**src/rtl/lc3b_types.sv**
```systemverilog
// Shared LC-3b types plus the scoreboard counter width and condition-code reset value.
package lc3b_types;

    typedef logic [15:0] lc3b_word;
    typedef logic [2:0]  lc3b_reg;
    typedef logic [2:0]  lc3b_nzp;

    localparam int      SB_CNT_W = 2;
    localparam lc3b_nzp CC_RESET = 3'b010;

    typedef logic [SB_CNT_W-1:0] sb_cnt_t;

    localparam sb_cnt_t SB_CNT_ZERO = {SB_CNT_W{1'b0}};
    localparam sb_cnt_t SB_CNT_ONE  = {{(SB_CNT_W-1){1'b0}}, 1'b1};
    localparam sb_cnt_t SB_CNT_MAX  = {SB_CNT_W{1'b1}};

    // Pending count as seen by a reader once this cycle's commit retires one writer.
    function automatic sb_cnt_t eff_cnt(input sb_cnt_t cnt, input logic committing);
        if (committing && (cnt != SB_CNT_ZERO)) begin
            return cnt - SB_CNT_ONE;
        end else begin
            return cnt;
        end
    endfunction

endpackage

```
**src/rtl/regfile_scoreboard_sb_counter.sv**
```systemverilog
// Saturating up/down pending-writer counter; flags a decrement that finds it empty.
module sb_counter
    import lc3b_types::*;
(
    input  logic    clk,
    input  logic    rst_n,
    input  logic    inc_i,
    input  logic    dec_i,
    output sb_cnt_t cnt_o,
    output logic    underflow_o
);

    sb_cnt_t cnt_q;
    sb_cnt_t cnt_d;

    // Next count: a paired inc/dec cancels, and both ends saturate.
    always_comb begin
        cnt_d = cnt_q;
        case ({inc_i, dec_i})
            2'b10: begin
                if (cnt_q != SB_CNT_MAX) cnt_d = cnt_q + SB_CNT_ONE;
                else                     cnt_d = cnt_q;
            end
            2'b01: begin
                if (cnt_q != SB_CNT_ZERO) cnt_d = cnt_q - SB_CNT_ONE;
                else                      cnt_d = cnt_q;
            end
            default: cnt_d = cnt_q;
        endcase
    end

    // Count register.
    always_ff @(posedge clk) begin
        if (!rst_n) cnt_q <= SB_CNT_ZERO;
        else        cnt_q <= cnt_d;
    end

    assign cnt_o       = cnt_q;
    assign underflow_o = dec_i & (cnt_q == SB_CNT_ZERO);

endmodule

```
**src/rtl/regfile_scoreboard.sv**
```systemverilog
// LC-3b register file and condition code with write-back bypass and a per-register
// pending-writer scoreboard that stalls decode on RAW hazards or counter saturation.
module regfile_scoreboard
    import lc3b_types::*;
(
    input  logic     clk,
    input  logic     rst_n,
    input  logic     dec_valid,
    input  lc3b_reg  dec_sr1,
    input  lc3b_reg  dec_sr2,
    input  logic     dec_use_sr1,
    input  logic     dec_use_sr2,
    input  lc3b_reg  dec_dr,
    input  logic     dec_ld_reg,
    input  logic     dec_ld_cc,
    input  logic     dec_use_cc,
    input  logic     wb_valid,
    input  lc3b_reg  wb_dest_reg,
    input  lc3b_word wb_reg_data,
    input  logic     wb_ld_reg,
    input  logic     wb_ld_cc,
    input  lc3b_nzp  wb_nzp,
    output lc3b_word sr1_data,
    output lc3b_word sr2_data,
    output lc3b_nzp  nzp_out,
    output logic     dec_stall,
    output logic     issue,
    output logic     sb_err
);

    lc3b_word   regs_q [8];
    lc3b_nzp    cc_q;
    logic       sb_err_q;
    logic       sb_err_d;

    sb_cnt_t    reg_cnt_s [8];
    logic [7:0] reg_inc_s;
    logic [7:0] reg_dec_s;
    logic [7:0] reg_uf_s;
    sb_cnt_t    cc_cnt_s;
    logic       cc_uf_s;
    logic       wb_reg_s;
    logic       wb_cc_s;
    logic       hazard_s;

    assign wb_reg_s = wb_valid & wb_ld_reg;
    assign wb_cc_s  = wb_valid & wb_ld_cc;

    for (genvar g = 0; g < 8; g++) begin : g_reg_cnt
        assign reg_inc_s[g] = issue & dec_ld_reg & (dec_dr == lc3b_reg'(g));
        assign reg_dec_s[g] = wb_reg_s & (wb_dest_reg == lc3b_reg'(g));

        sb_counter u_cnt (
            .clk         (clk),
            .rst_n       (rst_n),
            .inc_i       (reg_inc_s[g]),
            .dec_i       (reg_dec_s[g]),
            .cnt_o       (reg_cnt_s[g]),
            .underflow_o (reg_uf_s[g])
        );
    end

    sb_counter u_cc_cnt (
        .clk         (clk),
        .rst_n       (rst_n),
        .inc_i       (issue & dec_ld_cc),
        .dec_i       (wb_cc_s),
        .cnt_o       (cc_cnt_s),
        .underflow_o (cc_uf_s)
    );

    // Operand reads with same-cycle write-back bypass.
    always_comb begin
        if (wb_reg_s && (wb_dest_reg == dec_sr1)) sr1_data = wb_reg_data;
        else                                      sr1_data = regs_q[dec_sr1];
        if (wb_reg_s && (wb_dest_reg == dec_sr2)) sr2_data = wb_reg_data;
        else                                      sr2_data = regs_q[dec_sr2];
        if (wb_cc_s) nzp_out = wb_nzp;
        else         nzp_out = cc_q;
    end

    // Hazards: readers see the post-commit count; writers are blocked only by a full counter.
    always_comb begin
        hazard_s = 1'b0;
        if (dec_use_sr1 &&
            (eff_cnt(reg_cnt_s[dec_sr1], wb_reg_s && (wb_dest_reg == dec_sr1)) != SB_CNT_ZERO))
            hazard_s = 1'b1;
        else if (dec_use_sr2 &&
            (eff_cnt(reg_cnt_s[dec_sr2], wb_reg_s && (wb_dest_reg == dec_sr2)) != SB_CNT_ZERO))
            hazard_s = 1'b1;
        else if (dec_use_cc && (eff_cnt(cc_cnt_s, wb_cc_s) != SB_CNT_ZERO))
            hazard_s = 1'b1;
        else if (dec_ld_reg && (reg_cnt_s[dec_dr] == SB_CNT_MAX))
            hazard_s = 1'b1;
        else if (dec_ld_cc && (cc_cnt_s == SB_CNT_MAX))
            hazard_s = 1'b1;
        else
            hazard_s = 1'b0;
    end

    assign dec_stall = dec_valid & hazard_s;
    assign issue     = dec_valid & ~hazard_s;
    assign sb_err_d  = sb_err_q | (|reg_uf_s) | cc_uf_s;

    // Architectural state and the sticky underflow flag.
    always_ff @(posedge clk) begin
        if (!rst_n) begin
            for (int i = 0; i < 8; i++) regs_q[i] <= 16'h0000;
            cc_q     <= CC_RESET;
            sb_err_q <= 1'b0;
        end else begin
            if (wb_reg_s) regs_q[wb_dest_reg] <= wb_reg_data;
            if (wb_cc_s)  cc_q <= wb_nzp;
            sb_err_q <= sb_err_d;
        end
    end

    assign sb_err = sb_err_q;

endmodule

```
**config.mk**
```make
export PLATFORM = asap7
export DESIGN_NAME = regfile_scoreboard
export DESIGN_NICKNAME = d
export VERILOG_FILES = /design/src/rtl/lc3b_types.sv /design/src/rtl/regfile_scoreboard_sb_counter.sv /design/src/rtl/regfile_scoreboard.sv
export SDC_FILE = /design/constraint.sdc
export NUM_CORES = 1
export LEC_CHECK = 0
export BUFFER_PORTS_ARGS = -buffer_cell BUFx4_ASAP7_75t_R
export CORE_ASPECT_RATIO = 0.5
export CORE_MARGIN = 2
export CORE_UTILIZATION = 55
export CORNER = TC
export DETAILED_ROUTE_END_ITERATION = 12
export GPL_TIMING_DRIVEN = 0
export PLACE_DENSITY = 0.88
export SYNTH_ARGS = -nofsm -noshare
export SYNTH_HDL_FRONTEND = slang
export SYNTH_SLANG_ARGS = --single-unit
```
**constraint.sdc**
```tcl
# times in ps, capacitances in fF
create_clock -name clk -period 330 [get_ports clk]
set_input_delay 49.5 -clock clk [delete_from_list [all_inputs] [get_ports clk]]
set_output_delay 49.5 -clock clk [all_outputs]
set_load 3 [all_outputs]
```
[Word level (Yosys, flattened, before mapping)]
Memory sizes are Yosys's and may differ from the RTL's.
Cells that the tools add are included.
Storage, ports and cells
  input port bits: 42
  bits in writable memories: 128
  output and inout port bits: 38
  bits in registers: 22
  memories: 1
Operators by class
  multiplexer cells: 57
  reductions and logical operators: 55
  add/sub/neg operators: 20
  eq/ne operators: 63
  order comparisons: 3
  bitwise logic cells: 37
Memory list
  regs_q: words 8, bits a word 16, read ports 2, clocked after memory_dff 0, write ports 8, line regfile_scoreboard.sv:31  | lc3b_word regs_q [8];
Operator list (number)
  2-bit 2-to-1 mux: 30
  16-bit 2-to-1 mux: 3
  2-bit nonzero test: 23
  2-bit by 1-bit != test with 1-bit output (second input constant): 18
  2-bit case mux with 2 select lines: 9
  1-bit bitwise AND: 31
  3-bit AND reduction: 9
  3-bit == test (second input constant): 8
  2-bit == test (second input constant): 11
  2-bit by 1-bit subtractor with 2-bit output (second input constant): 11
  2-bit by 1-bit adder with 2-bit output (second input constant): 9
  2-bit binary-select mux with 3-bit select: 3
  2-bit by 1-bit == test with 1-bit output (second input constant): 9
  2-bit logical NOT: 9
  2-bit != test (second input constant): 9
  16-bit OR reduction: 1
  3-bit by 2-bit == test with 1-bit output (second input constant): 4
  4-bit >= comparator (second input constant): 3
  3-bit inverter with 4-bit output: 3
  1-bit logical AND: 10
  1-bit 2-to-1 mux: 10
  8-bit OR reduction: 1
  3-bit by 1-bit == test with 1-bit output (second input constant): 2
  3-bit == test: 2
  other kinds (4): 7

[Logic depth before layout (Yosys ltp)]
Gate-level depths: netlist (run 1).
  depth after elaboration: 26
  depth in mapped cells: 10
  mapped depth without buffers: 7

[Modules after synthesis]
Synthesis (run 1) repeated with hierarchy kept, for this count alone.
Unflattened totals
  cells, all modules: 1244
  area total of the unflattened synthesis: 144.998 µm²
Modules (own cells, without submodules)
  regfile_scoreboard: cells an instance 1100, area each 127.283 µm², instances 1
  sb_counter: cells an instance 16, area each 1.968 µm², instances 9

[Worst setup path before layout (run 1)]
No wires, ideal clock.
  path type: input to register
  start: input port dec_sr2[2]
  end: register u_cc_cnt.cnt_q[1], in the netlist u_cc_cnt.cnt_o[1]
  required time: 309.7 ps
  setup time: 20.3 ps
  setup slack: -13.1 ps
  stages on the path: 10
  data arrival time: 322.9 ps
  cell sequence: BUFx4f > XOR2x2 > OR4x1 > BUFx6f > OAI21x1 > AO221x1 > BUFx6f > AND5x2 > AND4x1 > AO221x2
On the way
  word-level cells in the longest chain between the ends: 18
RTL lines
  start, declared: line regfile_scoreboard.sv:10  | input lc3b_reg dec_sr2,
  branches (longest 6 deep; another with 2-bit by 1-bit subtractor with 2-bit output)
  2-bit 2-to-1 mux *: line lc3b_types.sv:19  | if (committing && (cnt != SB_CNT_ZERO)) begin
  2-bit 2-to-1 mux *: line regfile_scoreboard.sv:85  | if (dec_use_sr1 &&
  2-bit nonzero test *: line regfile_scoreboard.sv:89  | (eff_cnt(reg_cnt_s[dec_sr2], wb_reg_s && (wb_dest_reg == dec_sr2)) != SB_CNT_ZERO))
  1-bit logical AND *: line regfile_scoreboard.sv:88  | else if (dec_use_sr2 &&
  1-bit 2-to-1 mux *: line regfile_scoreboard.sv:88
  1-bit 2-to-1 mux *: line regfile_scoreboard.sv:85
  1-bit inverter *: line regfile_scoreboard.sv:102  | assign issue = dec_valid & ~hazard_s;
  1-bit bitwise AND *: line regfile_scoreboard.sv:102
  via issue: line regfile_scoreboard.sv:27  | output logic issue,
  1-bit bitwise AND *: line regfile_scoreboard.sv:66  | .inc_i (issue & dec_ld_cc),
  2-bit by 1-bit == test with 1-bit output or 2-bit == test (tied branches): line regfile_scoreboard_sb_counter.sv:19  | case ({inc_i, dec_i})
  2-bit by 1-bit != test with 1-bit output (no source line) or 2-bit nonzero test (tied branches)
  3-bit AND reduction (no source line)
  end signal, assigned: line regfile_scoreboard_sb_counter.sv:35  | else cnt_q <= cnt_d;
  end, declared: line regfile_scoreboard_sb_counter.sv:13  | sb_cnt_t cnt_q;
Mark *: on every way through the listed nets, which the timed path passes. The select of a mux whose other input is x is not followed.
A chain may end at the register's enable or synchronous reset.

[Worst setup path in the final report (run 1)]
  start: register g_reg_cnt[1].u_cnt.cnt_q[0]
  end: output port issue
On the way
  word-level cells in the longest chain between the ends: 13
RTL lines (line)
  start, declared: regfile_scoreboard_sb_counter.sv:13
  start signal, assigned: regfile_scoreboard_sb_counter.sv:35
  branches (longest 10 deep; another with 2-bit by 1-bit subtractor with 2-bit output)
  1-bit 2-to-1 mux *: regfile_scoreboard.sv:85
  1-bit inverter *: regfile_scoreboard.sv:102
  1-bit bitwise AND *: regfile_scoreboard.sv:102
  end, declared: regfile_scoreboard.sv:27
Every way passes the cells marked *. The select of a mux whose other input is x is not followed.

==> results of run 1 <==
-- metal layers --
metal  vias to the layer above  share of wire
M1                        4783              -
M2                        7261           0.30
M3                        1772           0.47
M4                         240           0.18
M5                          16          0.045
M6                           0         0.0041
M7                           -              0
-- stage by stage --
step | cell area [um2] | power, mW | util | cells
3_3_place_gp | 155 | 0.875 | 0.594 | 1399
6_report | 173 | 1.59 | 0.664 | 1512
5_1_grt | 173 | 1.61 | 0.664 | 1512
3_5_place_dp | 155 | 0.879 | 0.594 | 1399
2_1_floorplan | 147 | 0.805 | - | 1262
4_1_cts | 170 | 1.57 | 0.653 | 1491
-- logic make-up after synthesis --
logic type,after synthesis,share of synthesized area
compound gates,385,0.299
xor+xnor,6,0.00667
simple gates,481,0.293
buf+inv,240,0.103
flops,150,0.299
-- registers in the layout, indices dropped and copies added (netlist names) --
| name | flops |
|---|---|
| g_reg_cnt.u_cnt.cnt_o | 16 |
| sb_err | 1 |
| regs_q | 128 |
| u_cc_cnt.cnt_o | 2 |
| cc_q | 3 |
-- cell usage in the layout, fill, tap and decap left out, drive strengths merged, types with 16 or more instances in the layout --
| cell type | count |
|---|---|
| AND3 | 66 |
| AO21 | 50 |
| BUF | 301 |
| DFFHQN | 150 |
| INV | 105 |
| NAND2 | 216 |
| OA21 | 24 |
| OA211 | 284 |
| OR2 | 60 |
| OR3 | 85 |
| OR4 | 16 |
-- path summary, 6_finish.rpt --
kind | startpoint | to | depth (start not counted)
max | g_reg_cnt[1].u_cnt.cnt_o[0] | issue | 7
min | dec_ld_cc | u_cc_cnt.cnt_o[0] | 3
max reg2reg | g_reg_cnt[7].u_cnt.cnt_o[1] | g_reg_cnt[2].u_cnt.cnt_o[1] | 10
min reg2reg | regs_q[1][4] | regs_q[1][4] | 2
-- tightest hold or removal path: stages --
cell and delay, ps:
BUFx4 22, AOI22x1 9, OR2x2 23
-- power by group through the flow --
| stage | Clock, mW | Combinational, mW | Sequential (mW) |
|---|---|---|---|
| finish | 0.684 | 0.341 | 0.569 |
| global route | 0.699 | 0.347 | 0.569 |
| CTS | 0.679 | 0.323 | 0.569 |
| global placement | 0 | 0.291 | 0.584 |
| detailed placement | 0 | 0.295 | 0.584 |
| floorplan | 0 | 0.222 | 0.583 |
-- timing repair --
action	CTS	global route
pin swaps	71	44
hold buffers	0	0
resized for setup	118	30
endpoints found under the setup margin	40	50
setup buffers	61	22
gates cloned	0	0
-- area by class of cell --
class / instances / area (um2)
sequential: 150 / 43.8
multi-input combinational: 872 / 87.9
fill: 1148 / 87.6
buffer: 139 / 13.3
clock inverter: 4 / 0.350
timing repair buffer: 135 / 14.1
inverter: 101 / 4.55
clock buffer: 27 / 6.88
tap: 84 / 2.45
==> flow_summary.toml, run 1 <==
[setup_path]
path_cells = "INVx2, OA211x2, OAI21x1, AO221x1, BUFx3, AND5x2, BUFx6f"
cpMaxStageDelayCell = "DFFHQNx1"
path_delay_family = "compound AO/OA/AOI/OAI gates"
crit_buf_inv = 3
crit_fanout = 6
end_kind = "output port"
regToRegSetupSlack_ps = -20
cp-start-kind = "flop"
slowest_delay_ps = 68
arrival_ps = 349
crit_type = "flop to output port"
worst_ep_required_time_ps = 281

[run_status]
status = "finished, violations left"
violations = "negative setup slack"

[timing]
grt_setup_unrepaired = "true"
final.setup.tns_ps = -590
fin_hold_ws_ps = 11.0
tightest_slew_ps = 91.6
skew_ps = 7.22
setup_viol = 49
hold_viol = 0
slew_violations = 0
period_minus_slack_ps = 399
fmax_ghz = 2.51
slew-limit-headroom = 0.714
post-route-worst-setup-slack_ps = -68.6
min_period_over_period = 1.21

[clock_network]
clk_pin_slew_ps = 13
clk_latency_ps = 81
cts_made_buffers = 17
cts_tree = "built"
clockRootBuffer = "BUFx8"
cts_sinks = 150
cts_max_level = 4
ctsLongestPathBuffers = 2

[finish]
antenna_cells = 0
drive_gt1_frac = 0.497
area_growth_pct = 18.3
layout.nets = 1458

[floorplanning]
die-area_um2 = 421
core_um2 = 261
die_w_um = 27.1
start_util = 0.562
die_h_um = 15.5
rows = 42
ios = 80

[detailed_routing]
wl_m3_um = 2180
wl_per_cell_um = 3.08
wl_m4_um = 855
via_count = 14100
first_pass_iters = 4
route.detailed.drc = 0
drtIter0Drc = 500
wl_m2_um = 1400
ant_nets = 0
vias_per_cell = 9.31
wirelength_um = 4660

[global_route]
grt_use_total = 0.127
gr-usage-m4 = 0.0478
grt_pass1_wl_um = 6740
grt_max_degree = 17
grt.m3_usage = 0.250
grt_use_m2 = 0.279
grt_overflow = 0
grt_pass1_vias = 12100
grt_busiest_layer = "M2"

[synth]
ys_seq_area_frac = 0.299
avgSynthCellArea_um2 = 0.116
yosysWarnings = 1
synthArstFlopShare = 0
synth_common_cells = "OA211x2, NAND2x1, DFFHQNx1"
synthMostInstantiatedCell = "OA211x2"
ys_types = 31
synth-seq-cells = 150
syn_nets = 1304
synth_area_leader_cell = "DFFHQNx1"
synthFlopType = "DFFHQNx1"
synth_area_um2 = 146
syn_inst = 1262
synth_area_leaders = "DFFHQNx1, OA211x2, NAND2x1, BUFx2, OR3x1"
synth.top_cell.area_share = 0.299

[power]
clockPowerShare = 0.429
power_frac_comb = 0.214
p_seq_frac = 0.357
internal_power_mw = 1.17
ir_worst_vdd_mv = 5.30
p_leak_nw = 181
power.density_mw_per_mm2 = 9200
switching_share = 0.267
switchingPower_mw = 0.425

[job]
drv_cap = 0

[placement]
pre_cts_slack_ps = -74.0
gp_congestion = 0.666
io_buffer_count = 53
hpwl_um = 3300

[hold_path]
hp-class = "input pin to flop"
(Power assumes the default switching activity.)
==> run 2: changes to the inputs <==
Settings changed: ABC_AREA set to 1, CTS_CLUSTER_SIZE set to 20, MAX_ROUTING_LAYER set to M5, PLACE_DENSITY 0.88 to 0.89.
==> flow_summary.toml, run 2 <==
[global_route]
grt_pass1_wl_um = 5880
grt_max_degree = 17
grt_overflow = 0
grt_use_total = 0.144
grt_pass1_vias = 10800

[detailed_routing]
vias_per_cell = 8.53
route.detailed.drc = 0
first_pass_iters = 4
wirelength_um = 4020
wl_per_cell_um = 2.81
ant_nets = 0
via_count = 12200
drtIter0Drc = 259

[run_status]
violations = "negative setup slack"
status = "finished, violations left"

[setup_path]
path_delay_family = "simple AND/OR/NAND/NOR gates"
crit_fanout = 4
crit_type = "flop to output port"
worst_ep_required_time_ps = 281
cp-start-kind = "flop"
regToRegSetupSlack_ps = -39
end_kind = "output port"
path_cells = "INVx2, NAND2x1, AOI21x1, NOR2x1, NOR2x1, OAI21x1, OAI21x1, NOR3x2, BUFx12f, BUFx6f"
crit_buf_inv = 3
arrival_ps = 327
cpMaxStageDelayCell = "DFFHQNx1"
slowest_delay_ps = 57

[finish]
final_util = 0.657
antenna_cells = 0
drive_gt1_frac = 0.296
mostFrequentLayoutCell = "AO21x1"
seq_area_um2 = 43.7
layout_common_cells = "AO21x1, INVx1, DFFHQNx1, AO22x1, OA21x2"
area_growth_pct = 15.6
design_area_um2 = 165
multi_input_area_um2 = 83.2
layout.nets = 1377
fillers = 1080
regMostFlops = "regs_q"
largest_reg_flops = 128

[placement]
hpwl_um = 2870
pre_cts_slack_ps = -69.7
io_buffer_count = 56
dpl_cell_area_um2 = 151
gp_congestion = 0.688

[timing]
period_minus_slack_ps = 377
min_period_over_period = 1.14
fmax_ghz = 2.65
slew-limit-headroom = 0.651
setup_viol = 19
tightest_slew_ps = 112
skew_ps = 6.94
fin_hold_ws_ps = 0.0398
hold_viol = 0
post-route-worst-setup-slack_ps = -46.8
slew_violations = 0
grt_setup_unrepaired = "true"

[job]
drv_cap = 0

[synth]
synthArstFlopShare = 0
synth.top_cell.area_share = 0.306
synth_area_leaders = "DFFHQNx1, AO21x1, AO22x1, INVx1, OA21x2"
synthFlopType = "DFFHQNx1"
ys_seq_area_frac = 0.306
synth-seq-cells = 150
yosysWarnings = 1
synth_common_cells = "AO21x1, INVx1, DFFHQNx1"
syn_nets = 1265
synth_area_um2 = 143
ys_types = 33
syn_inst = 1223
synth_area_leader_cell = "DFFHQNx1"
synthMostInstantiatedCell = "AO21x1"
avgSynthCellArea_um2 = 0.117

[power]
p_leak_nw = 154
power_mw = 1.58
power.density_mw_per_mm2 = 9550
ir_worst_vdd_mv = 5.42

[clock_network]
clockRootBuffer = "BUFx8"
ctsLongestPathBuffers = 2
cts_made_buffers = 17
clk_pin_slew_ps = 13
cts_tree = "built"
clk_latency_ps = 82
cts_max_level = 4
cts_sinks = 150

[floorplanning]
core_um2 = 252
die_h_um = 15.4
die-area_um2 = 413
die_w_um = 26.8
start_util = 0.568
rows = 41
ios = 80

[hold_path]
hp-class = "input pin to flop"
[run 2: cell count changes in the layout (fill, tap and decap cells not counted), sizes merged, moves of 31 or more]
cell and delta:
AO21 +193, OR2 -58, AO22 +128, OAI22 +34, OA211 -284, AND2 +31, NOR2 +71, OA21 +52
NAND2 -171, INV +90, BUF -79, OR3 -84
[run 2: through the flow]
stage / setup TNS [ps] / instances
floorplan: -48.7 / 1223
global placement: -1894 / 1361
detailed placement: -2070 / 1361
CTS: -342 / 1415
global route: -711 / 1429
finish: -525 / 1429
[run 2: final timing paths]
path                                                  start  depth (start not counted)                     endpoint
worst max-delay path            g_reg_cnt[7].u_cnt.cnt_o[0]                         10                        issue
worst min-delay path                         wb_reg_data[4]                          2                 regs_q[3][4]
worst max register to register  g_reg_cnt[7].u_cnt.cnt_o[0]                         15  g_reg_cnt[6].u_cnt.cnt_o[0]
worst min register to register                      cc_q[1]                          2                      cc_q[1]
[run 2: report_power, final]
part | internal (mW) | switching [mW] | leakage (nW)
Sequential | 0.554 | 0.00617 | 32.9
Clock | 0.450 | 0.257 | 11.5
Combinational | 0.140 | 0.169 | 110
Total | 1.15 | 0.432 | 154
[run 2: kinds of logic (layout without fill, tap and decap cells)]
kind of cell              Yosys count  after routing  synth area share
xor gates and xnor gates           13             13            0.0158
and+or+nand+nor                   232            232             0.162
DFF                               150            150             0.306
buffers and inverters             293            417             0.116
AOI/OAI and AO/OA                 535            535             0.399
[run 2: layout make-up]
class,instances,area share
Sequential cell,150,0.265
Inverter,188,0.0528
Clock inverter,7,0.00397
Clock buffer,24,0.0415
Multi-Input combinational cell,780,0.503
Timing Repair Buffer,93,0.0611
Buffer,105,0.0582
Tap cell,82,0.0145
[run 2: what timing repair did]
action	4_1_cts	5_1_grt
endpoints found under the setup margin	51	51
gates cloned	0	1
gates resized for setup	64	63
pin swaps	9	26
hold buffers	0	1
setup buffers	23	12
endpoints found under the hold margin	0	1
[run 2: routing by layer]
metal / wire [um] / vias to the layer above / GRT usage
M7: 0 / - / -
M6: 0 / 0 / -
M5: 155 / 0 / 0.0264
M4: 645 / 164 / 0.0324
M3: 1960 / 1276 / 0.232
M2: 1250 / 6412 / 0.245
M1: - / 4343 / -
==> run 3: changes to the inputs <==
Settings changed: CTS_BUF_LIST set to BUFx16f_ASAP7_75t_R.
==> flow_summary.toml, run 3 (same netlist as run 2, synthesis figures left out) <==
[timing]
final.setup.tns_ps = -400
slew_violations = 0
post-route-worst-setup-slack_ps = -31.4
grt_setup_unrepaired = "true"
period_minus_slack_ps = 361
min_period_over_period = 1.10
tightest_slew_ps = 111
setup_viol = 28
skew_ps = 6.46
hold_viol = 0
slew-limit-headroom = 0.654
fmax_ghz = 2.77

[power]
power_mw = 1.53
p_seq_frac = 0.368
power_frac_comb = 0.199
switchingPower_mw = 0.428
p_leak_nw = 152
switching_share = 0.280
internal_power_mw = 1.10
clockPowerShare = 0.433
power.density_mw_per_mm2 = 9320
ir_worst_vdd_mv = 5.35

[setup_path]
crit_fanout = 3
path_cells = "BUFx3, AO21x1, AO21x1, NAND2x1, AOI21x1, OAI21x1, NOR3x2, BUFx12f, BUFx6f"
worst_ep_required_time_ps = 281
arrival_ps = 312
regToRegSetupSlack_ps = -26
path_delay_family = "compound AO/OA/AOI/OAI gates"
reg2reg_from = "g_reg_cnt[0].u_cnt.cnt_o[0]"
reg2regPathDepth = 13
crit_top_cell = "AO21x1"
crit_buf_inv = 3
cp-start-kind = "flop"
slowest_delay_ps = 57
cpMaxStageDelayCell = "DFFHQNx1"
crit_type = "flop to output port"
r2r_end = "g_reg_cnt[6].u_cnt.cnt_o[0]"
end_kind = "output port"

[clock_network]
cts_made_buffers = 17
cts_sinks = 150
clk_pin_slew_ps = 12
clk_latency_ps = 64
cts_max_level = 4
cts_tree = "built"
hold_buffers = 0
ctsLongestPathBuffers = 2
clockRootBuffer = "BUFx16f"

[global_route]
grt_overflow = 0
grt_use_total = 0.145
grt_max_degree = 17
grt_pass1_wl_um = 5910
grt_pass1_vias = 10800

[floorplanning]
core_um2 = 252
die_w_um = 26.8
ios = 80
die-area_um2 = 413
die_h_um = 15.4
rows = 41
start_util = 0.568

[hold_path]
holdPathEnd = "regs_q[3][4]"
min_from = "wb_reg_data[4]"
hp-class = "input pin to flop"
hold_depth = 2

[finish]
antenna_cells = 0
drive_gt1_frac = 0.293
design_area_um2 = 164
layout.nets = 1373
largest_reg_flops = 128
layout_common_cells = "AO21x1, INVx1, DFFHQNx1, AO22x1, OA21x2"
mostFrequentLayoutCell = "AO21x1"
regMostFlops = "regs_q"
area_growth_pct = 14.7

[detailed_routing]
wl_per_cell_um = 2.80
vias_per_cell = 8.46
drtIter0Drc = 245
route.detailed.drc = 0
via_count = 12100
first_pass_iters = 4
wirelength_um = 4000
ant_nets = 0

[placement]
gp_congestion = 0.688
io_buffer_count = 56
dpl_cell_area_um2 = 151
hpwl_um = 2870

[job]
drv_cap = 0

[run_status]
violations = "negative setup slack"
status = "finished, violations left"
-- run 3: cell count changes in the layout (fill, tap and decap cells not counted), sizes merged --
cell  delta
BUF      -9
INV      +5
-- run 3: metal layers --
metal / wire length, um / up-vias / global-route usage / share of wire
M1: - / 4332 / - / -
M2: 1240 / 6339 / 0.245 / 0.31
M3: 1950 / 1195 / 0.231 / 0.49
M4: 627 / 188 / 0.0318 / 0.16
M5: 173 / 0 / 0.0301 / 0.043
M6: 0 / 0 / - / 0
M7: 0 / - / - / 0
-- run 3: power groups by stage --
stage / clock [mW] / sequential [mW] / combinational [mW]
2_1_floorplan: 0 / 0.575 / 0.213
3_3_place_gp: 0 / 0.576 / 0.277
3_5_place_dp: 0 / 0.576 / 0.280
4_1_cts: 0.656 / 0.562 / 0.293
5_1_grt: 0.675 / 0.562 / 0.312
6_report: 0.662 / 0.562 / 0.305
-- run 3: what timing repair did --
action,in CTS,in global routing
endpoints found under the setup margin,51,51
pin swaps,12,20
setup buffers,23,10
resized for setup,67,37
-- run 3: how the worst max path moves through the flow --
stage,to,slack [ps],startpoint,depth (start not counted)
6_report,issue,-31,g_reg_cnt[0].u_cnt.cnt_o[0],9
3_5_place_dp,g_reg_cnt[5].u_cnt.cnt_o[0],-70,dec_sr1[0],14
3_3_place_gp,g_reg_cnt[1].u_cnt.cnt_o[0],-64,dec_sr1[0],14
5_1_grt,issue,-42,g_reg_cnt[0].u_cnt.cnt_o[0],9
2_1_floorplan,g_reg_cnt[6].u_cnt.cnt_o[0],-7,dec_sr1[2],13
4_1_cts,issue,-30,g_reg_cnt[0].u_cnt.cnt_o[0],9
-- run 3: final cells by class --
type | count | area [um2]
multi-input combinational | 780 | 83.2
tap | 82 | 2.39
clock buffer | 19 | 6.09
sequential | 150 | 43.7
fill | 1109 | 87.7
buffer | 105 | 9.74
inverter | 188 | 8.72
clock inverter | 12 | 0.919
timing repair buffer | 89 | 9.19
-- run 3: stage by stage --
stage | hold WS (ps) | std cells | utilization | worst slack [ps]
6_report | 18.3 | 1425 | 0.651 | -31.4
3_3_place_gp | 64.3 | 1361 | 0.601 | -63.6
3_5_place_dp | 65.1 | 1361 | 0.601 | -69.7
5_1_grt | 17.7 | 1425 | 0.651 | -41.8
4_1_cts | 19.2 | 1415 | 0.643 | -29.6
2_1_floorplan | 62.4 | 1223 | - | -6.64
